This run uses the IHP SG13G2 PDK with a modified .lib file. The gates' delay, capacitance and power values were changed, so the results differ from those of the original IHP SG13G2. The other PDK files (.lef, .gds, wire RC) are unchanged.

## config.mk

```make
export PLATFORM = ihp-sg13g2
export DESIGN_NAME = char_stream_feeder
export DESIGN_NICKNAME = d
export VERILOG_FILES = /design/src/rtl/pattern_pkg.sv /design/src/rtl/char_fifo_mem.sv /design/src/rtl/char_stream_feeder.sv
export SDC_FILE = /design/constraint.sdc
export NUM_CORES = 1
export LEC_CHECK = 0
export BUFFER_PORTS_ARGS = -buffer_cell sg13g2_buf_1
export CORE_MARGIN = 24
export CORE_UTILIZATION = 54
export DETAILED_ROUTE_END_ITERATION = 6
export GPL_TIMING_DRIVEN = 1
export LIB_FILES = /design/modified/sg13g2_stdcell_typ_1p20V_25C.lib
export PLACE_DENSITY = 0.89
export SYNTH_ARGS = -nofsm -noshare
export SYNTH_HDL_FRONTEND = slang
export SYNTH_SLANG_ARGS = --single-unit
```

## constraint.sdc

```tcl
create_clock -name clk -period 1.45 [get_ports clk]
set_clock_uncertainty 0.1 [all_clocks]
set_input_delay 0.145 -clock clk [delete_from_list [all_inputs] [get_ports clk]]
set_output_delay 0.145 -clock clk [all_outputs]
set_load 0.03 [all_outputs]
```

## src/rtl/pattern_pkg.sv

```systemverilog
// Shared definitions for the pattern recogniser front end:
// ASCII constants, counter width, output-stage states and a control-byte helper.
package pattern_pkg;

    localparam logic [7:0] ASCII_SPACE = 8'h20;
    localparam logic [7:0] ASCII_DEL   = 8'h7F;
    localparam logic [7:0] ASCII_AT    = 8'h40;
    localparam logic [7:0] ASCII_DOT   = 8'h2E;
    localparam logic [7:0] ASCII_SLASH = 8'h2F;
    localparam logic [7:0] ASCII_DASH  = 8'h2D;
    localparam logic [7:0] ASCII_0     = 8'h30;
    localparam logic [7:0] ASCII_9     = 8'h39;

    localparam int CNT_W = 16;

    typedef enum logic {
        OEMPTY = 1'b0,
        OFULL  = 1'b1
    } out_state_e;

    function automatic logic is_ctrl(input logic [7:0] c);
        return (c < ASCII_SPACE) || (c == ASCII_DEL);
    endfunction

endpackage

```

## src/rtl/char_fifo_mem.sv

```systemverilog
// DEPTH x 8 storage for the feeder FIFO: synchronous write, registered read.
// Ports: clk, rst, wr_en_i/wr_addr_i/wr_data_i, rd_en_i/rd_addr_i, rd_data_o.
module char_fifo_mem #(
    parameter int DEPTH  = 16,
    parameter int ADDR_W = 4
) (
    input  logic              clk,
    input  logic              rst,
    input  logic              wr_en_i,
    input  logic [ADDR_W-1:0] wr_addr_i,
    input  logic [7:0]        wr_data_i,
    input  logic              rd_en_i,
    input  logic [ADDR_W-1:0] rd_addr_i,
    output logic [7:0]        rd_data_o
);

    logic [7:0] mem_q [DEPTH];
    logic [7:0] rd_data_q;

    // Storage array carries no reset; only the read register does.
    always_ff @(posedge clk) begin
        if (wr_en_i) begin
            mem_q[wr_addr_i] <= wr_data_i;
        end
    end

    // The read register doubles as the feeder's output data register.
    always_ff @(posedge clk or posedge rst) begin
        if (rst) begin
            rd_data_q <= '0;
        end else if (rd_en_i) begin
            rd_data_q <= mem_q[rd_addr_i];
        end
    end

    assign rd_data_o = rd_data_q;

endmodule

```

## src/rtl/char_stream_feeder.sv

```systemverilog
// Byte feeder ahead of the pattern FSM: optional control-byte filter,
// FIFO buffering and a one-entry output register with valid/ready handshake.
// Ports: in_data/in_valid/in_ready (upstream), out_data/out_valid/ds_ready
// (downstream), flush, level, overflow, accepted_count, dropped_count.
module char_stream_feeder
    import pattern_pkg::*;
#(
    parameter int DEPTH     = 16,
    parameter int ADDR_W    = 4,
    parameter bit DROP_CTRL = 1'b1
) (
    input  logic              clk,
    input  logic              rst,
    input  logic [7:0]        in_data,
    input  logic              in_valid,
    output logic              in_ready,
    output logic [7:0]        out_data,
    output logic              out_valid,
    input  logic              ds_ready,
    input  logic              flush,
    output logic [ADDR_W:0]   level,
    output logic              overflow,
    output logic [CNT_W-1:0]  accepted_count,
    output logic [CNT_W-1:0]  dropped_count
);

    localparam int LW = ADDR_W + 1;
    localparam logic [ADDR_W:0] FULL_LVL = LW'(DEPTH);

    logic [ADDR_W:0]   level_q, level_d;
    logic [ADDR_W-1:0] wr_ptr_q, rd_ptr_q;
    out_state_e        state_q;
    logic              out_valid_q;
    logic              overflow_q;
    logic [CNT_W-1:0]  acc_q, drop_q;

    logic full, push_evt, drop_byte, store;
    logic have_data, xfer, pop;

    assign full      = (level_q == FULL_LVL);
    assign push_evt  = in_valid && !full && !flush;
    assign drop_byte = DROP_CTRL && is_ctrl(in_data);
    assign store     = push_evt && !drop_byte;
    assign have_data = (level_q != '0);
    assign xfer      = out_valid_q && ds_ready;

    // Output register refills when empty, or as the current byte leaves.
    assign pop = !flush && have_data && ((state_q == OEMPTY) || xfer);

    assign level_d = level_q + LW'(store) - LW'(pop);

    always_ff @(posedge clk or posedge rst) begin
        if (rst) begin
            wr_ptr_q <= '0;
            rd_ptr_q <= '0;
            level_q  <= '0;
        end else if (flush) begin
            wr_ptr_q <= '0;
            rd_ptr_q <= '0;
            level_q  <= '0;
        end else begin
            if (store) wr_ptr_q <= wr_ptr_q + ADDR_W'(1);
            if (pop)   rd_ptr_q <= rd_ptr_q + ADDR_W'(1);
            level_q <= level_d;
        end
    end

    always_ff @(posedge clk or posedge rst) begin
        if (rst) begin
            state_q     <= OEMPTY;
            out_valid_q <= 1'b0;
        end else if (flush) begin
            state_q     <= OEMPTY;
            out_valid_q <= 1'b0;
        end else begin
            unique case (state_q)
                OEMPTY: begin
                    if (have_data) begin
                        state_q     <= OFULL;
                        out_valid_q <= 1'b1;
                    end
                end
                OFULL: begin
                    if (xfer && !have_data) begin
                        state_q     <= OEMPTY;
                        out_valid_q <= 1'b0;
                    end
                end
                default: begin
                    state_q     <= OEMPTY;
                    out_valid_q <= 1'b0;
                end
            endcase
        end
    end

    // Overflow and counters survive flush; only reset clears them.
    always_ff @(posedge clk or posedge rst) begin
        if (rst) begin
            overflow_q <= 1'b0;
            acc_q      <= '0;
            drop_q     <= '0;
        end else begin
            if (in_valid && full) overflow_q <= 1'b1;
            if (push_evt) begin
                if (drop_byte) begin
                    if (drop_q != '1) drop_q <= drop_q + CNT_W'(1);
                end else begin
                    if (acc_q != '1) acc_q <= acc_q + CNT_W'(1);
                end
            end
        end
    end

    char_fifo_mem #(
        .DEPTH  (DEPTH),
        .ADDR_W (ADDR_W)
    ) u_mem (
        .clk       (clk),
        .rst       (rst),
        .wr_en_i   (store),
        .wr_addr_i (wr_ptr_q),
        .wr_data_i (in_data),
        .rd_en_i   (pop),
        .rd_addr_i (rd_ptr_q),
        .rd_data_o (out_data)
    );

    assign in_ready       = !full;
    assign out_valid      = out_valid_q;
    assign level          = level_q;
    assign overflow       = overflow_q;
    assign accepted_count = acc_q;
    assign dropped_count  = drop_q;

endmodule

```

## ihp-sg13g2_excerpts/config.mk

```make
# Excerpt of ihp-sg13g2/config.mk
# The design's config.mk overrides what is set with ?=.
export DONT_USE_CELLS += \
sg13g2_lgcp_1 \
sg13g2_sighold \
sg13g2_slgcp_1 \
sg13g2_dfrbp_2
export MIN_ROUTING_LAYER    ?= Metal2
export MAX_ROUTING_LAYER    ?= Metal5
```

## ihp-sg13g2_excerpts/tech.lef

```lef
# Excerpt of ihp-sg13g2/lef/sg13g2_tech.lef
LAYER Metal2
  TYPE ROUTING ;
  DIRECTION VERTICAL ;
  PITCH 0.48 ;
  WIDTH 0.20 ;
END Metal2
LAYER Metal3
  TYPE ROUTING ;
  DIRECTION HORIZONTAL ;
  PITCH 0.42 ;
  WIDTH 0.20 ;
END Metal3
LAYER Metal4
  TYPE ROUTING ;
  DIRECTION VERTICAL ;
  PITCH 0.48 ;
  WIDTH 0.20 ;
END Metal4
LAYER Metal5
  TYPE ROUTING ;
  DIRECTION HORIZONTAL ;
  PITCH 0.42 ;
  WIDTH 0.20 ;
END Metal5
# Excerpt of ihp-sg13g2/lef/sg13g2_stdcell.lef
SITE CoreSite
  CLASS CORE ;
  SIZE 0.48 BY 3.78 ;
END CoreSite
```

## ihp-sg13g2_excerpts/setRC.tcl

```tcl
# Excerpt of ihp-sg13g2/setRC.tcl
# kohm/um and pF/um, for estimates until the routed wires are extracted.
set_layer_rc -layer Metal2 -resistance 2.53519E-03 -capacitance 1.69121E-04
set_layer_rc -layer Metal3 -resistance 1.54329E-03 -capacitance 1.82832E-04
set_layer_rc -layer Metal4 -resistance 6.31424E-04 -capacitance 1.66454E-04
set_layer_rc -layer Metal5 -resistance 6.84051E-04 -capacitance 8.57431E-05
set_wire_rc -signal -resistance 2.07259E-03 -capacitance 1.73072E-04
set_wire_rc -clock -resistance 2.48603E-03 -capacitance 1.44812E-04
```

## ihp-sg13g2_excerpts/modified/cells.lib

```liberty
/* Modified .lib (not the original IHP SG13G2 values) */
/* An excerpt, not the whole library; the values are the modified ones that the flow read. It holds,
   for a selection of cell families, the type with the most instances after synthesis of run 1. Some
   cells of the worst setup path after synthesis of run 1 are included. Delay tables are given for
   some arcs of that path, cut to the rows and columns near its slews and loads. Where several
   tables fit an arc's edges, the slowest sets its delay; tables that set no delay on this path are
   left out. Further tables are examples, with their first few index points only. Other cells,
   attributes and tables are omitted. */
/* /design/modified/sg13g2_stdcell_typ_1p20V_25C.lib (modified) */
library (sg13g2_stdcell_typ_1p20V_25C) {
  delay_model : table_lookup;
  capacitive_load_unit (1,pf);
  leakage_power_unit : "1pW";
  time_unit : "1ns";
  voltage_unit : "1V";
  input_threshold_pct_fall : 50;
  input_threshold_pct_rise : 50;
  nom_voltage : 1.2;
  output_threshold_pct_fall : 50;
  output_threshold_pct_rise : 50;
  slew_lower_threshold_pct_fall : 20;
  slew_lower_threshold_pct_rise : 20;
  slew_upper_threshold_pct_fall : 80;
  slew_upper_threshold_pct_rise : 80;
  power_lut_template (POWER_7x7ds1) {
    variable_1 : input_transition_time;
    variable_2 : total_output_net_capacitance;
  }
  lu_table_template (TIMING_DELAY_7x7ds1) {
    variable_1 : input_net_transition;
    variable_2 : total_output_net_capacitance;
  }
  power_lut_template (passive_POWER_7x1ds1) {
    variable_1 : input_transition_time;
  }
  cell (sg13g2_a21o_1) {
    area : 12.7008;
    pin (X) {
      direction : "output";
      function : "((A1*A2)+B1)";
      max_capacitance : 0.3;
      timing () {
        related_pin : "A2";
        timing_sense : positive_unate;
        timing_type : combinational;
        when : "!B1";
        cell_fall (TIMING_DELAY_7x7ds1) {
          index_1 ("0.0186, 0.0966, 0.174");
          index_2 ("0.001, 0.0234");
          values ( \
            "0.107592, 0.176585", \
            "0.14103, 0.210728", \
            "0.164302, 0.235472" \
          );
        }
      }
    }
    pin (A1) {
      direction : "input";
      capacitance : 0.00298934;
    }
    pin (A2) {
      direction : "input";
      capacitance : 0.00308807;
    }
    pin (B1) {
      direction : "input";
      capacitance : 0.00289479;
    }
  }
  cell (sg13g2_a21oi_1) {
    area : 9.072;
    cell_leakage_power : 218.651;
    pin (Y) {
      direction : "output";
      function : "!((A1*A2)+B1)";
      max_capacitance : 0.3;
    }
    pin (A1) {
      direction : "input";
      capacitance : 0.00331531;
    }
    pin (A2) {
      direction : "input";
      capacitance : 0.00335444;
    }
    pin (B1) {
      direction : "input";
      capacitance : 0.00316612;
    }
  }
  cell (sg13g2_and2_1) {
    area : 9.072;
    cell_leakage_power : 151.371;
    pin (X) {
      direction : "output";
      function : "(A*B)";
      max_capacitance : 0.3;
    }
    pin (A) {
      direction : "input";
      capacitance : 0.00251713;
    }
    pin (B) {
      direction : "input";
      capacitance : 0.00251076;
    }
  }
  cell (sg13g2_and3_2) {
    area : 12.7008;
    pin (X) {
      direction : "output";
      function : "(A*B*C)";
      max_capacitance : 0.6;
      timing () {
        related_pin : "B";
        timing_sense : positive_unate;
        timing_type : combinational;
        cell_rise (TIMING_DELAY_7x7ds1) {
          index_1 ("0.0186, 0.0966");
          index_2 ("0.001, 0.0468");
          values ( \
            "0.131992, 0.228948", \
            "0.167407, 0.264795" \
          );
        }
      }
    }
    pin (A) {
      direction : "input";
      capacitance : 0.00252892;
    }
    pin (B) {
      direction : "input";
      capacitance : 0.00249872;
    }
    pin (C) {
      direction : "input";
      capacitance : 0.00250256;
    }
  }
  cell (sg13g2_buf_1) {
    area : 7.2576;
    cell_leakage_power : 177.61;
    pin (X) {
      direction : "output";
      function : "A";
      max_capacitance : 0.3;
    }
    pin (A) {
      direction : "input";
      capacitance : 0.0026708;
    }
  }
  cell (sg13g2_buf_2) {
    area : 9.072;
    pin (X) {
      direction : "output";
      function : "A";
      max_capacitance : 0.6;
      timing () {
        related_pin : "A";
        timing_sense : positive_unate;
        timing_type : combinational;
        cell_fall (TIMING_DELAY_7x7ds1) {
          index_1 ("0.0186, 0.0966");
          index_2 ("0.001, 0.0468, 0.078");
          values ( \
            "0.0445648, 0.0894746, 0.115125", \
            "0.07105, 0.116909, 0.142622" \
          );
        }
      }
    }
    pin (A) {
      direction : "input";
      capacitance : 0.00309073;
    }
  }
  cell (sg13g2_buf_4) {
    area : 14.5152;
    pin (X) {
      direction : "output";
      function : "A";
      max_capacitance : 1.2;
      timing () {
        related_pin : "A";
        timing_sense : positive_unate;
        timing_type : combinational;
        cell_rise (TIMING_DELAY_7x7ds1) {
          index_1 ("0.0186, 0.0966, 0.174");
          index_2 ("0.001, 0.0936");
          values ( \
            "0.0517298, 0.106925", \
            "0.0821703, 0.138228", \
            "0.10371, 0.161574" \
          );
        }
      }
    }
    pin (A) {
      direction : "input";
      capacitance : 0.00436854;
    }
  }
  cell (sg13g2_dfrbpq_1) {
    area : 48.9888;
    cell_leakage_power : 663.671;
    pin (Q) {
      direction : "output";
      function : "IQ";
      max_capacitance : 0.3;
      timing () {
        related_pin : "CLK";
        timing_sense : non_unate;
        timing_type : rising_edge;
        cell_rise (TIMING_DELAY_7x7ds1) {
          index_1 ("0.0186, 0.0966, 0.174");
          index_2 ("0.039, 0.0648");
          values ( \
            "0.304603, 0.387253", \
            "0.348604, 0.430843", \
            "0.377972, 0.460198" \
          );
        }
      }
    }
    pin (CLK) {
      direction : "input";
      capacitance : 0.00365598;
      internal_power () {
        rise_power (passive_POWER_7x1ds1) {
          index_1 ("0.0186, 0.0966");
          values ( \
            "0.00850604, 0.00820859" \
          );
        }
      }
    }
    pin (D) {
      direction : "input";
      capacitance : 0.0018739;
    }
    pin (RESET_B) {
      direction : "input";
      capacitance : 0.00671439;
    }
    ff (IQ,IQN) {
      clear : "RESET_B'";
      clocked_on : "CLK";
      next_state : "D";
    }
  }
  cell (sg13g2_inv_1) {
    area : 5.4432;
    cell_leakage_power : 73.7137;
    pin (Y) {
      direction : "output";
      function : "!(A)";
      max_capacitance : 0.3;
      timing () {
        related_pin : "A";
        timing_sense : negative_unate;
        timing_type : combinational;
        cell_rise (TIMING_DELAY_7x7ds1) {
          index_1 ("0.0186, 0.0966, 0.174");
          index_2 ("0.001, 0.0234, 0.039");
          values ( \
            "0.0137783, 0.0568809, 0.0858518", \
            "0.0266884, 0.0853439, 0.115469", \
            "0.0331377, 0.10789, 0.141529" \
          );
        }
      }
    }
    pin (A) {
      direction : "input";
      capacitance : 0.00381371;
    }
  }
  cell (sg13g2_mux2_1) {
    area : 18.144;
    cell_leakage_power : 421.24;
    pin (X) {
      direction : "output";
      function : "(!S*A0)+(S*A1)";
      max_capacitance : 0.3;
      timing () {
        related_pin : "S";
        timing_sense : negative_unate;
        timing_type : combinational;
        when : "(A0 * !A1)";
        cell_fall (TIMING_DELAY_7x7ds1) {
          index_1 ("0.0186, 0.0966");
          index_2 ("0.001, 0.0234, 0.039");
          values ( \
            "0.103955, 0.153513, 0.180608", \
            "0.128994, 0.178498, 0.205684" \
          );
        }
      }
      internal_power () {
        related_pin : "S";
        rise_power (POWER_7x7ds1) {
          index_1 ("0.0186, 0.0966, 0.174");
          index_2 ("0.001, 0.0234, 0.039");
          values ( \
            "0.00698911, 0.00728217, 0.00730335", \
            "0.00691878, 0.00719698, 0.00724195", \
            "0.00689476, 0.00711844, 0.00716587" \
          );
        }
      }
    }
    pin (A0) {
      direction : "input";
      capacitance : 0.00342008;
    }
    pin (A1) {
      direction : "input";
      capacitance : 0.00354807;
    }
    pin (S) {
      direction : "input";
      capacitance : 0.00621188;
    }
  }
  cell (sg13g2_nand3_1) {
    area : 9.072;
    cell_leakage_power : 144.727;
    pin (Y) {
      direction : "output";
      function : "!(A*B*C)";
      max_capacitance : 0.3;
      timing () {
        related_pin : "A";
        timing_sense : negative_unate;
        timing_type : combinational;
        cell_rise (TIMING_DELAY_7x7ds1) {
          index_1 ("0.0186, 0.0966, 0.174");
          index_2 ("0.001, 0.0234, 0.039");
          values ( \
            "0.0230567, 0.0804485, 0.119363", \
            "0.0443648, 0.119131, 0.159297", \
            "0.0549383, 0.149871, 0.194665" \
          );
        }
      }
    }
    pin (A) {
      direction : "input";
      capacitance : 0.00365731;
    }
    pin (B) {
      direction : "input";
      capacitance : 0.00382205;
    }
    pin (C) {
      direction : "input";
      capacitance : 0.00378355;
    }
  }
  cell (sg13g2_nor2_1) {
    area : 7.2576;
    cell_leakage_power : 89.5574;
    pin (Y) {
      direction : "output";
      function : "!(A+B)";
      max_capacitance : 0.3;
    }
    pin (A) {
      direction : "input";
      capacitance : 0.00304068;
    }
    pin (B) {
      direction : "input";
      capacitance : 0.00291906;
    }
  }
  cell (sg13g2_nor4_2) {
    area : 21.7728;
    pin (Y) {
      direction : "output";
      function : "!(A+B+C+D)";
      max_capacitance : 0.6;
      timing () {
        related_pin : "D";
        timing_sense : negative_unate;
        timing_type : combinational;
        cell_rise (TIMING_DELAY_7x7ds1) {
          index_1 ("0.0186, 0.0966");
          index_2 ("0.001, 0.0468");
          values ( \
            "0.0709831, 0.387502", \
            "0.0986524, 0.416705" \
          );
        }
      }
    }
    pin (A) {
      direction : "input";
      capacitance : 0.00575888;
    }
    pin (B) {
      direction : "input";
      capacitance : 0.00571716;
    }
    pin (C) {
      direction : "input";
      capacitance : 0.00567206;
    }
    pin (D) {
      direction : "input";
      capacitance : 0.00553397;
    }
  }
  cell (sg13g2_o21ai_1) {
    area : 9.072;
    cell_leakage_power : 149.435;
    pin (Y) {
      direction : "output";
      function : "!((A1+A2)*B1)";
      max_capacitance : 0.3;
      timing () {
        related_pin : "A1";
        timing_sense : negative_unate;
        timing_type : combinational;
        cell_rise (TIMING_DELAY_7x7ds1) {
          index_1 ("0.0186, 0.0966");
          index_2 ("0.001, 0.0234");
          values ( \
            "0.0534732, 0.178902", \
            "0.0762786, 0.204826" \
          );
        }
      }
    }
    pin (A1) {
      direction : "input";
      capacitance : 0.00451788;
    }
    pin (A2) {
      direction : "input";
      capacitance : 0.0044764;
    }
    pin (B1) {
      direction : "input";
      capacitance : 0.0043009;
    }
  }
  cell (sg13g2_or4_1) {
    area : 14.5152;
    cell_leakage_power : 172.512;
    pin (X) {
      direction : "output";
      function : "(A+B+C+D)";
      max_capacitance : 0.3;
      timing () {
        related_pin : "A";
        timing_sense : positive_unate;
        timing_type : combinational;
        cell_rise (TIMING_DELAY_7x7ds1) {
          index_1 ("0.0186, 0.0966");
          index_2 ("0.001, 0.0234");
          values ( \
            "0.064848, 0.131703", \
            "0.106205, 0.172913" \
          );
        }
      }
    }
    pin (A) {
      direction : "input";
      capacitance : 0.00359711;
    }
    pin (B) {
      direction : "input";
      capacitance : 0.00347104;
    }
    pin (C) {
      direction : "input";
      capacitance : 0.0034255;
    }
    pin (D) {
      direction : "input";
      capacitance : 0.00331138;
    }
  }
  cell (sg13g2_tiehi) {
    area : 7.2576;
    cell_leakage_power : 67.9373;
    pin (L_HI) {
      direction : "output";
      function : "1";
    }
  }
  cell (sg13g2_xnor2_1) {
    area : 14.5152;
    cell_leakage_power : 185.029;
    pin (Y) {
      direction : "output";
      function : "!(A^B)";
      max_capacitance : 0.3;
      timing () {
        related_pin : "A";
        timing_sense : non_unate;
        timing_type : combinational;
        cell_rise (TIMING_DELAY_7x7ds1) {
          index_1 ("0.0186, 0.0966, 0.174");
          index_2 ("0.001, 0.0234");
          values ( \
            "0.041885, 0.14354", \
            "0.0630921, 0.168309", \
            "0.0762663, 0.189703" \
          );
        }
      }
      internal_power () {
        related_pin : "B";
        rise_power (POWER_7x7ds1) {
          index_1 ("0.0186, 0.0966");
          index_2 ("0.001, 0.0234, 0.039");
          values ( \
            "0.00604554, 0.00602042, 0.00588326", \
            "0.00578928, 0.00590909, 0.00587998" \
          );
        }
      }
    }
    pin (A) {
      direction : "input";
      capacitance : 0.00730833;
    }
    pin (B) {
      direction : "input";
      capacitance : 0.0066148;
    }
  }
}
```

The following results are with the modified .lib, not the original.
# --- Use of the excerpt's cells after synthesis of run 1 ---
synth_cell_usage:
  columns: ["lib_cell", "n", "total_area_um2"]
  rows:
  - ["dfrbpq_1", 184, 9013.9]
  - ["mux2_1", 147, 2667.2]
  - ["nand3_1", 31, 281.2]
  - ["buf_1", 29, 210.5]
  - ["xnor2_1", 26, 377.4]
  - ["buf_2", 20, 181.4]
  - ["inv_1", 20, 108.9]
  - ["nor2_1", 19, 137.9]
  - ["and2_1", 10, 90.7]
  - ["a21oi_1", 9, 81.6]
  - ["buf_4", 6, 87.1]
  - ["a21o_1", 5, 63.5]
  - ["nor4_2", 4, 87.1]
  - ["o21ai_1", 4, 36.3]
  - ["and3_2", 3, 38.1]
  - ["or4_1", 1, 14.5]
  - ["tiehi", 1, 7.3]
  - ["types not in the excerpt (16)", 119, 2398.6]
  - ["total", 638, 15883.3]

# --- Cell delays on the worst setup path before layout of run 1 ---
# OpenSTA, ideal clock, no wires.
synth_launch:
  path_type: "register to register"
  launch_clock_arrival_ns: 0.0000
synth_path_arcs:
  columns: ["lib_cell", "pins", "edges", "in_slew_ns", "fanout", "load_pF", "cell_delay_ns", "t_out_ns"]
  rows:
  - ["dfrbpq_1", "CLK -> Q", "rise -> rise", 0.0000, 5, 0.0460, 0.3167, 0.3167]
  - ["nor4_2", "A -> Y", "rise -> fall", 0.2228, 5, 0.0150, 0.1375, 0.4542]
  - ["a21o_1", "A2 -> X", "fall -> fall", 0.0931, 1, 0.0030, 0.1458, 0.6000]
  - ["buf_2", "A -> X", "fall -> fall", 0.0314, 6, 0.0259, 0.0734, 0.6734]
  - ["nor4_2", "D -> Y", "fall -> rise", 0.0380, 2, 0.0071, 0.1200, 0.7934]
  - ["buf_4", "A -> X", "rise -> rise", 0.1443, 10, 0.0334, 0.1154, 0.9088]
  - ["and3_2", "B -> X", "rise -> rise", 0.0398, 1, 0.0046, 0.1492, 1.0580]
  - ["buf_4", "A -> X", "rise -> rise", 0.0419, 8, 0.0502, 0.0903, 1.1483]
  - ["mux2_1", "S -> X", "rise -> fall", 0.0484, 1, 0.0019, 0.1155, 1.2638]
synth_path_end:
  arrival_ns: 1.2638
  required_time_ns: 1.2125
  slack_ns: -0.0513

The following results are with the modified .lib, not the original.
==> metrics.yaml, run 1 <==
global_routing:
  grt_start_max_net_pins: 17
  global_route_wire_length_before_repair_mm: 43.7
  initial_antenna_violation_count: 0
  grt_pass1_vias: 6064
  gr-usage-all-layers_pct: 7.88
  grt_overflow_total: 0
place:
  place_worst_setup_slack_ns: -0.121
  placed_cells: 866
  gp_congestion: 0.531
  count_of_buffers_from_port_buffering: 60
  placed_area_mm2: 0.0176
  dp.final_hpwl_mm: 20.7
logic_synthesis:
  dominantRegCellSynth: "sg13g2_dfrbpq_1"
  postSynthCellCount: 638
  synthesis.yosys.warnings: 1
  yosysSeqAreaShare_pct: 56.8
  yosys_register_bits: 184
  synth_cell_types: 33
  syn-mean-instance-area_um2: 24.9
  synthesized_area_mm2: 0.0159
pwr:
  p_per_area_mw_per_mm2: 703
  max-vdd-ir-drop_mv: 7.94
  report.power.total_mw: 13.6
  p_leak_nw: 921
final_layout:
  flow.area_growth_from_synthesis_pct: 21.6
  layout_commonest_cell: "sg13g2_dfrbpq_1"
  postLayoutCellArea_mm2: 0.0193
  final_cell_mix: "sg13g2_dfrbpq_1 (181), sg13g2_mux2_1 (147), sg13g2_buf_1 (131)"
  final_cells: 934
  antennaDiodeCount: 0
  drive_above_1_share_pct: 11.0
  final_layout_net_count: 941
route:
  drtPass1Iterations: 4
  num_vias: 5744
  postRouteAntennaNets: 0
  drt_iter0_drc: 322
  routed_wl_mm: 28.4
  drt-wirelength-per-cell_um: 30.4
  detail_route.drc_violations: 0
  viasPerCell: 6.15
timing:
  final_clock_period_utilization_by_the_worst_path_pct: 95.8
  setup-tns-final_ns: 0
  drv_fanout: 1
  report.final.hold_viol_count: 0
  finalSetupViolCount: 0
  timing.slew.headroom_pct: 84.0
  final.min_clock_period_ns: 1.39
  clock.fmax_ghz: 0.720
  timing.final.ws_setup_ns: 0.0604
  finalMaxSlewViolations: 0
  worst_slew_pin_slew_ns: 0.402
cts:
  cts_tree: "done"
  cts_buffers: 49
  clk_root_buffer_cell: "sg13g2_buf_8"
  cts-htree-levels: 5
  cts_num_sinks: 184
  clk_path_buf_depth: 3
  insertion_delay_ns: 0.29
  clk_pin_slew_worst_paths_ns: 0.02
critical_path:
  worst_path_buffer_plus_inverter_count: 0
  cp_cell_sequence: "and4_1 -> and4_1 -> and3_1 -> nand4_1 -> a21oi_1"
  critPathMaxFanout: 5
  worst_r2r_path_depth: 5
  rr_startpoint: "accepted_count[9]$_DFFE_PP0P_"
  crit_path_max_incr_delay_ns: 0.27
  timing.critical_path.arrival_ns: 1.42
  setup.worst_path.end_class: "register"
  path_common_cell: "sg13g2_and4_1"
  timing.critical_path.max_delay_family: "simple AND/OR/NAND/NOR gates"
  cp.required_ns: 1.48
  cp.depth: 5
  critPathLaunchType: "register"
  critPathSlowestCell: "sg13g2_dfrbpq_1"
  timing_worst_setup_path_type: "register to register"
  worst_setup_path_startpoint: "accepted_count[9]$_DFFE_PP0P_"
outcome:
  outcome: "finished with violations"
  violations: "fanout limit"
min_path:
  hold_depth: 2
  hold_sp: "in_data[7]"
  hp-class: "primary input to register"
floorplan:
  die_width_um: 220
  placement_rows: 44
  tapcell.inserted: 0
  io-pin-count: 61
  core_mm2: 0.0285
  die_area_mm2: 0.0482
  chipHeight_um: 220
  initial_utilization_pct: 55.7
run:
  drv_cap: 0
==> cells by family (layout without fill, tap and decap cells) <==
kind of cell	after synthesis	after routing	share of synthesized area (%)
compound gates	22	22	1.51
xor+xnor	29	29	2.65
buf+inv	79	248	4.30
flops	184	184	56.8
mux	187	187	26.4
other cells	1	128	0.0457
simple gates	136	136	8.36
==> area by class of cell <==
| class | instances | area, µm² |
|---|---|---|
| Clock buffer | 49 | 1500 |
| Clock inverter | 8 | 43.5 |
| Fill cell | 1189 | 9190 |
| Inverter | 20 | 109 |
| Multi-Input combinational cell | 374 | 6200 |
| Sequential cell | 184 | 9020 |
| Tie cell | 128 | 929 |
| Timing Repair Buffer | 171 | 1510 |
==> synthesized netlist by cell type, drive strengths merged, types with 2 or more instances <==
cell / instances / area share (%)
nand3: 31 / 1.8
dfrbpq: 184 / 57
xnor2: 26 / 2.4
a221oi: 3 / 0.27
mux4: 40 / 9.6
o21ai: 4 / 0.23
nand3b: 2 / 0.16
a21oi: 10 / 0.61
mux2: 147 / 17
and2: 10 / 0.57
and3: 8 / 0.64
xor2: 3 / 0.27
and4: 6 / 0.55
nor2b: 3 / 0.17
buf: 59 / 3.6
nand4: 15 / 1.0
nand2b: 3 / 0.17
nor2: 19 / 0.87
inv: 20 / 0.69
nor3: 8 / 0.50
a21o: 5 / 0.40
nor4: 7 / 0.75
nand2: 22 / 1.0
==> registers in the layout (all words and copies together), names as in the netlist, 4 cells and up <==
| signal | cells |
|---|---|
| accepted_count | 16 |
| dropped_count | 16 |
| level | 5 |
| rd_ptr_q | 4 |
| u_mem.mem_q | 128 |
| u_mem.rd_data_o | 8 |
| wr_ptr_q | 4 |
==> per-stage QoR <==
stage / hold slack, ns / util, %
after floorplan: 0.185 / -
after global placement: 0.209 / 61.7
after detailed placement: 0.215 / 61.7
after CTS: 0.00231 / 67.2
after global routing: 0.00187 / 67.8
final: 0.0259 / 67.8
==> power breakdown <==
group	switching, mW	internal (mW)	total [mW]
clock network	1.89	3.26	5.15
logic	1.24	0.936	2.18
registers	0.290	5.96	6.25
total	3.42	10.2	13.6
==> worst paths after layout <==
check | to | slack, ns
max in group asynchronous | accepted_count[11]$_DFFE_PP0P_ | 0.81
worst min-delay path | u_mem.mem_q[4][7]$_DFFE_PP_ | 0.03
worst max-delay path | accepted_count[3]$_DFFE_PP0P_ | 0.06
min in group asynchronous | accepted_count[2]$_DFFE_PP0P_ | 0.09
worst max register to register | accepted_count[3]$_DFFE_PP0P_ | 0.06
worst min register to register | accepted_count[2]$_DFFE_PP0P_ | 0.22
==> timing repair <==
action                     CTS  global route
setup buffers                0             9
resized for setup            0            12
setup endpoints to repair    0            62
hold buffers                 2             0
hold endpoints to repair     3             0
==> layer usage <==
| layer | GRT usage, % | vias up | wire length (µm) |
|---|---|---|---|
| Metal3 | 12.0 | 137 | 12100 |
| Metal1 | - | 2937 | - |
| Metal4 | 0.0548 | 0 | 1070 |
| Metal5 | 0 | - | 0 |
| Metal2 | 20.4 | 2670 | 15200 |
No activity file was read; power rests on OpenSTA's default activity.
==> run 2: changes to the inputs <==
--- a/config.mk
+++ b/config.mk
@@ -6,8 +6,10 @@
 export NUM_CORES = 1
 export LEC_CHECK = 0
 export BUFFER_PORTS_ARGS = -buffer_cell sg13g2_buf_1
+export CAP_MARGIN = 20
 export CORE_MARGIN = 24
 export CORE_UTILIZATION = 54
+export CTS_CLUSTER_SIZE = 8
 export DETAILED_ROUTE_END_ITERATION = 6
 export GPL_TIMING_DRIVEN = 1
 export LIB_FILES = /design/modified/sg13g2_stdcell_typ_1p20V_25C.lib
==> constraint.sdc (replaced) <==
create_clock -name clk -period 1.45 [get_ports clk]
set_clock_uncertainty 0.1 [all_clocks]
set_input_delay 0.2175 -clock clk [delete_from_list [all_inputs] [get_ports clk]]
set_output_delay 0.2175 -clock clk [all_outputs]
set_load 0.03 [all_outputs]
The following results are with the modified .lib, not the original.
==> run 2 against run 1 <==
  * The run still ends with fanout limit unresolved
  * Sequential share of layout area fell by 0.53 points
  * Global-route usage barely moved
  * Sequential power barely moved
  * Largest cell class unchanged
  * Highest routed layer unchanged
==> metrics.yaml, run 2 (synthesized netlist as in run 1, its figures left out) <==
outcome:
  outcome: "finished with violations"
  violations: "fanout limit"
timing:
  finalSetupViolCount: 0  # unchanged
  finalMaxSlewViolations: 0  # unchanged
  final_clock_period_utilization_by_the_worst_path_pct: 99.7  # +3.9 points
  drv_fanout: 1  # unchanged
  grt_setup_unrepaired: "yes"
  timing.slew.headroom_pct: 82.0  # -2.0 points
  final.min_clock_period_ns: 1.45  # +0.0562 ns
  clock.fmax_ghz: 0.692  # -3.9%
  worst_slew_pin_slew_ns: 0.451  # +0.0492 ns
  timing.final.ws_setup_ns: 0.00418  # -0.0562 ns
  report.final.hold_viol_count: 0  # unchanged
run:
  drv_cap: 0  # unchanged
final_layout:
  final_cells: 955  # +2.2%
  layout_commonest_cell: "sg13g2_dfrbpq_1"
  final_layout_net_count: 962  # +2.2%
  flow.area_growth_from_synthesis_pct: 23.0
  postLayoutCellArea_mm2: 0.0195  # +1.2%
  drive_above_1_share_pct: 11.3  # +0.28 points
  final_cell_mix: "sg13g2_dfrbpq_1 (178), sg13g2_buf_1 (151), sg13g2_mux2_1 (147)"
  antennaDiodeCount: 0  # unchanged
  final_core_utilization_pct: 68.6  # +0.81 points
  regMostFlops: "u_mem.mem_q"
  largest_register_ffs: 128  # unchanged
global_routing:
  gr-usage-all-layers_pct: 7.89  # +0.012 points
  grt_start_max_net_pins: 17  # unchanged
  grt_overflow_total: 0  # unchanged
  initial_antenna_violation_count: 0  # unchanged
  grt_pass1_vias: 6099  # +0.58%
  global_route_wire_length_before_repair_mm: 43.5  # -0.40%
cts:
  clk_path_buf_depth: 3  # unchanged
  cts.hold.buffers_added: 0  # -2
  cts_tree: "done"
  cts_buffers: 49  # unchanged
  cts-htree-levels: 5  # unchanged
  clk_pin_slew_worst_paths_ns: 0.02  # about the same
  clk_root_buffer_cell: "sg13g2_buf_8"
  insertion_delay_ns: 0.29  # about the same
  cts_num_sinks: 184  # unchanged
pwr:
  max-vdd-ir-drop_mv: 8.99  # +13%
  p_leak_nw: 908  # -1.4%
  p_per_area_mw_per_mm2: 696  # -1.0%
  report.power.total_mw: 13.6  # +0.19%
min_path:
  hold_end: "u_mem.mem_q[7][3]$_DFFE_PP_"
  hold_sp: "in_data[3]"
  hp-class: "primary input to register"
  hold_depth: 3  # +1
place:
  placed_area_mm2: 0.0178  # +1.4%
  placed_cells: 881  # +1.7%
  count_of_buffers_from_port_buffering: 60  # unchanged
  gp_congestion: 0.527  # -0.66%
  place_worst_setup_slack_ns: -0.113  # +0.00805 ns
  dp.final_hpwl_mm: 20.7  # about the same
floorplan:
  die_area_mm2: 0.0482  # unchanged
  core_mm2: 0.0285  # unchanged
  io-pin-count: 61  # unchanged
  initial_utilization_pct: 55.7  # unchanged
  chipHeight_um: 220  # unchanged
  die_width_um: 220  # unchanged
  tapcell.inserted: 0  # unchanged
  placement_rows: 44  # unchanged
route:
  drt-wirelength-per-cell_um: 29.8  # -1.8%
  viasPerCell: 6.05  # -1.6%
  detail_route.drc_violations: 0  # unchanged
  num_vias: 5781  # +0.64%
  drtPass1Iterations: 4  # unchanged
  postRouteAntennaNets: 0  # unchanged
  routed_wl_mm: 28.5  # +0.37%
  drt_iter0_drc: 261  # -19%
critical_path:
  critPathLaunchType: "register"
  crit_path_max_incr_delay_ns: 0.21  # -0.06 ns
  cp_cell_sequence: "nor4_2 -> a21o_1 -> buf_2 -> nor4_2 -> buf_2 -> and3_2 -> buf_8 -> buf_8 -> mux2_1"
  worst_path_buffer_plus_inverter_count: 4  # +4
  setup.worst_path.end_class: "register"
  critPathMaxFanout: 8  # +3
  worst_r2r_path_depth: 9  # +4
  reg2reg_slack_ns: 0.004  # -0.06 ns
  timing_worst_setup_path_type: "register to register"
  reg2reg_to: "u_mem.mem_q[9][0]$_DFFE_PP_"
  timing.critical_path.max_delay_family: "simple AND/OR/NAND/NOR gates"
  timing.critical_path.arrival_ns: 1.50  # +0.08 ns
  worst_setup_path_startpoint: "level[0]$_DFF_PP0_"
  rr_startpoint: "level[0]$_DFF_PP0_"
  critPathSlowestCell: "sg13g2_dfrbpq_1"
  cp.required_ns: 1.51  # +0.03 ns
## run 2: changes by cell type in the layout (fill, tap and decap cells not counted), moves of 3 or more
cell,before,now
sg13g2_buf_1,131,151
sg13g2_buf_4,12,4
sg13g2_buf_8,41,50
sg13g2_dfrbpq_1,181,178
sg13g2_dfrbpq_2,3,6
## run 2: worst register-to-register path: cells and delay by family, from the launching register on
family                 cells  stage delay (ns)
AND/OR/NAND/NOR            3             0.43
buffers and inverters      4             0.33
flip-flops                 1             0.21
AO/OA/AOI/OAI              1             0.15
multiplexers               1             0.12
## run 2: worst max path at each step
stage                                    end  slack [ns]  cells after the start
2_1_floorplan   u_mem.mem_q[11][7]$_DFFE_PP_       -0.03                      8
3_3_place_gp     u_mem.mem_q[9][1]$_DFFE_PP_       -0.04                     10
3_5_place_dp   accepted_count[7]$_DFFE_PP0P_       -0.11                      8
4_1_cts          u_mem.mem_q[9][7]$_DFFE_PP_      0.0009                      8
5_1_grt          u_mem.mem_q[9][7]$_DFFE_PP_       -0.01                      8
6_report         u_mem.mem_q[9][0]$_DFFE_PP_       0.004                      9
## run 2: power by group
| group | switching [mW] | internal [mW] |
|---|---|---|
| clock network | 1.89 | 3.26 |
| logic | 1.29 | 0.936 |
| registers | 0.263 | 5.96 |
## run 2: per-layer routing
layer	share of wire (%)	up-vias	track usage (%)	wire length, µm
Metal3	43	128	12.4	12200
Metal5	0	-	0	0
Metal4	2.8	0	0.0730	801
Metal1	-	2985	-	-
Metal2	55	2668	19.9	15500
## run 2: layout make-up
class | instances | area, µm²
tie | 128 | 929
multi-input combinational | 374 | 6200
clock inverter | 8 | 43.5
clock buffer | 49 | 1500
fill | 1180 | 8960
inverter | 20 | 109
sequential | 184 | 9020
timing repair buffer | 192 | 1740
## run 2: what timing repair did
item                                    in CTS  in global routing
hold endpoints to repair                     0                  0
setup buffers                                3                 14
endpoints found under the setup margin      27                 33
pin swaps                                    1                  5
resized for setup                            1                  8
## run 2: metrics by stage
stage          TNS (ns)  hold WS, ns
2_1_floorplan    -0.842        0.208
3_3_place_gp      -2.25        0.214
3_5_place_dp      -5.92        0.213
4_1_cts               0       0.0565
5_1_grt         -0.0499       0.0733
6_report              0       0.0794
==> run 3: changes to the inputs <==
--- a/config.mk
+++ b/config.mk
@@ -7,8 +7,10 @@
 export LEC_CHECK = 0
 export BUFFER_PORTS_ARGS = -buffer_cell sg13g2_buf_1
 export CAP_MARGIN = 20
-export CORE_MARGIN = 24
-export CORE_UTILIZATION = 54
+export CELL_PAD_IN_SITES_DETAIL_PLACEMENT = 1
+export CELL_PAD_IN_SITES_GLOBAL_PLACEMENT = 2
+export CORE_MARGIN = 20
+export CORE_UTILIZATION = 41
 export CTS_CLUSTER_SIZE = 8
 export DETAILED_ROUTE_END_ITERATION = 6
 export GPL_TIMING_DRIVEN = 1
The following results are with the modified .lib, not the original.
==> run 3 against run 2 <==
  * The run still ends with fanout limit unresolved
  * Non-clock buffer count rose by 6
  * Cell count rose by 0.63%
  * Register-to-register slack improved by 0.096 ns
  * Worst hold slack got worse by 0.0055 ns
  * Largest cell class unchanged
  * Highest routed layer unchanged
==> metrics.yaml, run 3 (synthesized netlist as in run 1, its figures left out) <==
outcome:
  outcome: "finished with violations"
  violations: "fanout limit"
cts:
  cts.hold.buffers_added: 0  # unchanged
  insertion_delay_ns: 0.28  # about the same
  cts_num_sinks: 184  # unchanged
  cts_tree: "done"
  clk_root_buffer_cell: "sg13g2_buf_8"
  cts_buffers: 49  # unchanged
  clk_path_buf_depth: 3  # unchanged
  cts-htree-levels: 5  # unchanged
  clk_pin_slew_worst_paths_ns: 0.02  # about the same
timing:
  finalSetupViolCount: 0  # unchanged
  report.final.hold_viol_count: 0  # unchanged
  worst_slew_pin_slew_ns: 0.402  # -0.0490 ns
  grt_setup_unrepaired: "yes"
  finalMaxSlewViolations: 0  # unchanged
  clock.fmax_ghz: 0.726  # +5.0%
  timing.slew.headroom_pct: 83.9  # +2.0 points
  final_clock_period_utilization_by_the_worst_path_pct: 94.9  # -4.8 points
  drv_fanout: 1  # unchanged
  final.min_clock_period_ns: 1.38  # -0.0693 ns
place:
  placed_cells: 885  # +0.45%
  gp_congestion: 0.462  # -12%
  count_of_buffers_from_port_buffering: 60  # unchanged
  dp.final_hpwl_mm: 21.7  # +4.8%
  placed_area_mm2: 0.0179  # +0.57%
global_routing:
  gr-usage-all-layers_pct: 7.12  # -0.78 points
  global_route_wire_length_before_repair_mm: 45.5  # +4.6%
  grt_start_max_net_pins: 17  # unchanged
  initial_antenna_violation_count: 0  # unchanged
  grt_pass1_vias: 6234  # +2.2%
  grt_overflow_total: 0  # unchanged
floorplan:
  core_mm2: 0.0378  # +33%
  placement_rows: 51  # +16%
  die_area_mm2: 0.0561  # +16%
  initial_utilization_pct: 42.0  # -14 points
  tapcell.inserted: 0  # unchanged
  chipHeight_um: 237  # +7.9%
  die_width_um: 237  # +7.9%
  io-pin-count: 61  # unchanged
final_layout:
  drive_above_1_share_pct: 11.6  # +0.24 points
  final_cells: 961  # +0.63%
  postLayoutCellArea_mm2: 0.0197  # +0.71%
  layout_commonest_cell: "sg13g2_dfrbpq_1"
  flow.area_growth_from_synthesis_pct: 23.9
  final_cell_mix: "sg13g2_dfrbpq_1 (182), sg13g2_buf_1 (152), sg13g2_mux2_1 (147)"
  fillers: 2309  # +96%
  final_layout_net_count: 968  # +0.62%
  largest_register_ffs: 128  # unchanged
  antennaDiodeCount: 0  # unchanged
  regMostFlops: "u_mem.mem_q"
critical_path:
  timing.critical_path.arrival_ns: 1.06  # -0.44 ns
  worst_setup_path_startpoint: "level[2]$_DFF_PP0_"
  rr_startpoint: "accepted_count[8]$_DFFE_PP0P_"
  cp.required_ns: 1.13  # -0.38 ns
  critPathSlowestCell: "sg13g2_dfrbpq_2"
  cp.depth: 6  # -3
  cp_cell_sequence: "nor4_2 -> buf_1 -> buf_2 -> and2_2 -> inv_2 -> buf_8"
  crit_path_max_incr_delay_ns: 0.21  # about the same
  critPathMaxFanout: 4  # -4
  worst_path_buffer_plus_inverter_count: 4  # unchanged
  timing.critical_path.max_delay_family: "simple AND/OR/NAND/NOR gates"
  worst_r2r_path_depth: 5  # -4
  timing_worst_setup_path_type: "register to output pin"
  critPathLaunchType: "register"
  setup.worst_path.end_class: "output pin"
min_path:
  hp-class: "primary input to register"
  hold_depth: 3  # unchanged
  hold_sp: "in_data[1]"
pwr:
  p_sw_share_pct: 25.0  # -0.29 points
  power.sequential.fraction_pct: 45.6  # -0.2 points
  max-vdd-ir-drop_mv: 9.17  # +2.1%
  switching_power_summed_over_all_nets_mw: 3.42  # -0.75%
  report.power.total_mw: 13.7  # +0.40%
  p_per_area_mw_per_mm2: 694  # -0.30%
  power.internal_mw: 10.2  # +0.79%
  power.clock.fraction_pct: 37.6  # -0.3 points
  p_leak_nw: 1460  # +61%
  power.share.combinational_pct: 16.8  # +0.4 points
route:
  num_vias: 5714  # -1.2%
  detail_route.drc_violations: 0  # unchanged
  drt-wirelength-per-cell_um: 30.9  # +3.7%
  routed_wl_mm: 29.7  # +4.4%
  postRouteAntennaNets: 0  # unchanged
  viasPerCell: 5.95  # -1.8%
  drt_iter0_drc: 186  # -29%
  drtPass1Iterations: 4  # unchanged
run:
  drv_cap: 0  # unchanged
-- run 3: final timing paths --
check | slack [ns] | endpoint
min in group asynchronous | 0.17 | accepted_count[12]$_DFFE_PP0P_
max in group asynchronous | 0.78 | u_mem.rd_data_o[2]$_DFFE_PP0P_
min | 0.07 | u_mem.mem_q[7][1]$_DFFE_PP_
max | 0.07 | in_ready
max reg2reg | 0.10 | accepted_count[3]$_DFFE_PP0P_
min reg2reg | 0.22 | dropped_count[8]$_DFFE_PP0P_
-- run 3: final cells by class --
type	count	area (µm²)	area share, %
sequential	184	9020	45.8
multi-input combinational	374	6190	31.5
timing repair buffer	198	1880	9.56
clock buffer	49	1500	7.64
tie	128	929	4.72
inverter	20	111	0.562
clock inverter	8	43.5	0.221
-- run 3: repair_timing --
action,CTS,global route
pin swaps,3,5
setup buffers,7,12
resized for setup,2,11
endpoints found under the setup margin,57,117
-- run 3: stage by stage --
| step | util, % | hold WS, ns | setup slack [ns] | setup TNS (ns) |
|---|---|---|---|---|
| 6_report | 52.0 | 0.0740 | 0.0735 | 0 |
| 3_5_place_dp | 47.4 | 0.217 | -0.0822 | -4.99 |
| 4_1_cts | 51.6 | 0.0588 | 0.0118 | 0 |
| 5_1_grt | 52.0 | 0.0701 | -0.0265 | -0.0380 |
| 2_1_floorplan | - | 0.208 | -0.0338 | -0.842 |
| 3_3_place_gp | 47.4 | 0.212 | -0.0570 | -1.69 |
-- run 3: worst min-delay path, delay by kind of cell --
kind,cells,cell delay (ns)
mux,1,0.08
buf+inv,2,0.12
-- run 3: metal layers --
layer   GRT usage, %  up-vias  wire length (µm)
Metal4             0        0               222
Metal5             0        -                 0
Metal3          10.9       44             12400
Metal1             -     3011                 -
Metal2          18.4     2659             17100
-- run 3: power groups by stage --
stage	logic, mW	registers [mW]	clock network (mW)
floorplan	1.29	6.49	0
global placement	2.18	6.24	0
detailed placement	2.22	6.26	0
CTS	2.26	6.23	5.20
global route	2.49	6.28	5.42
finish	2.30	6.22	5.14
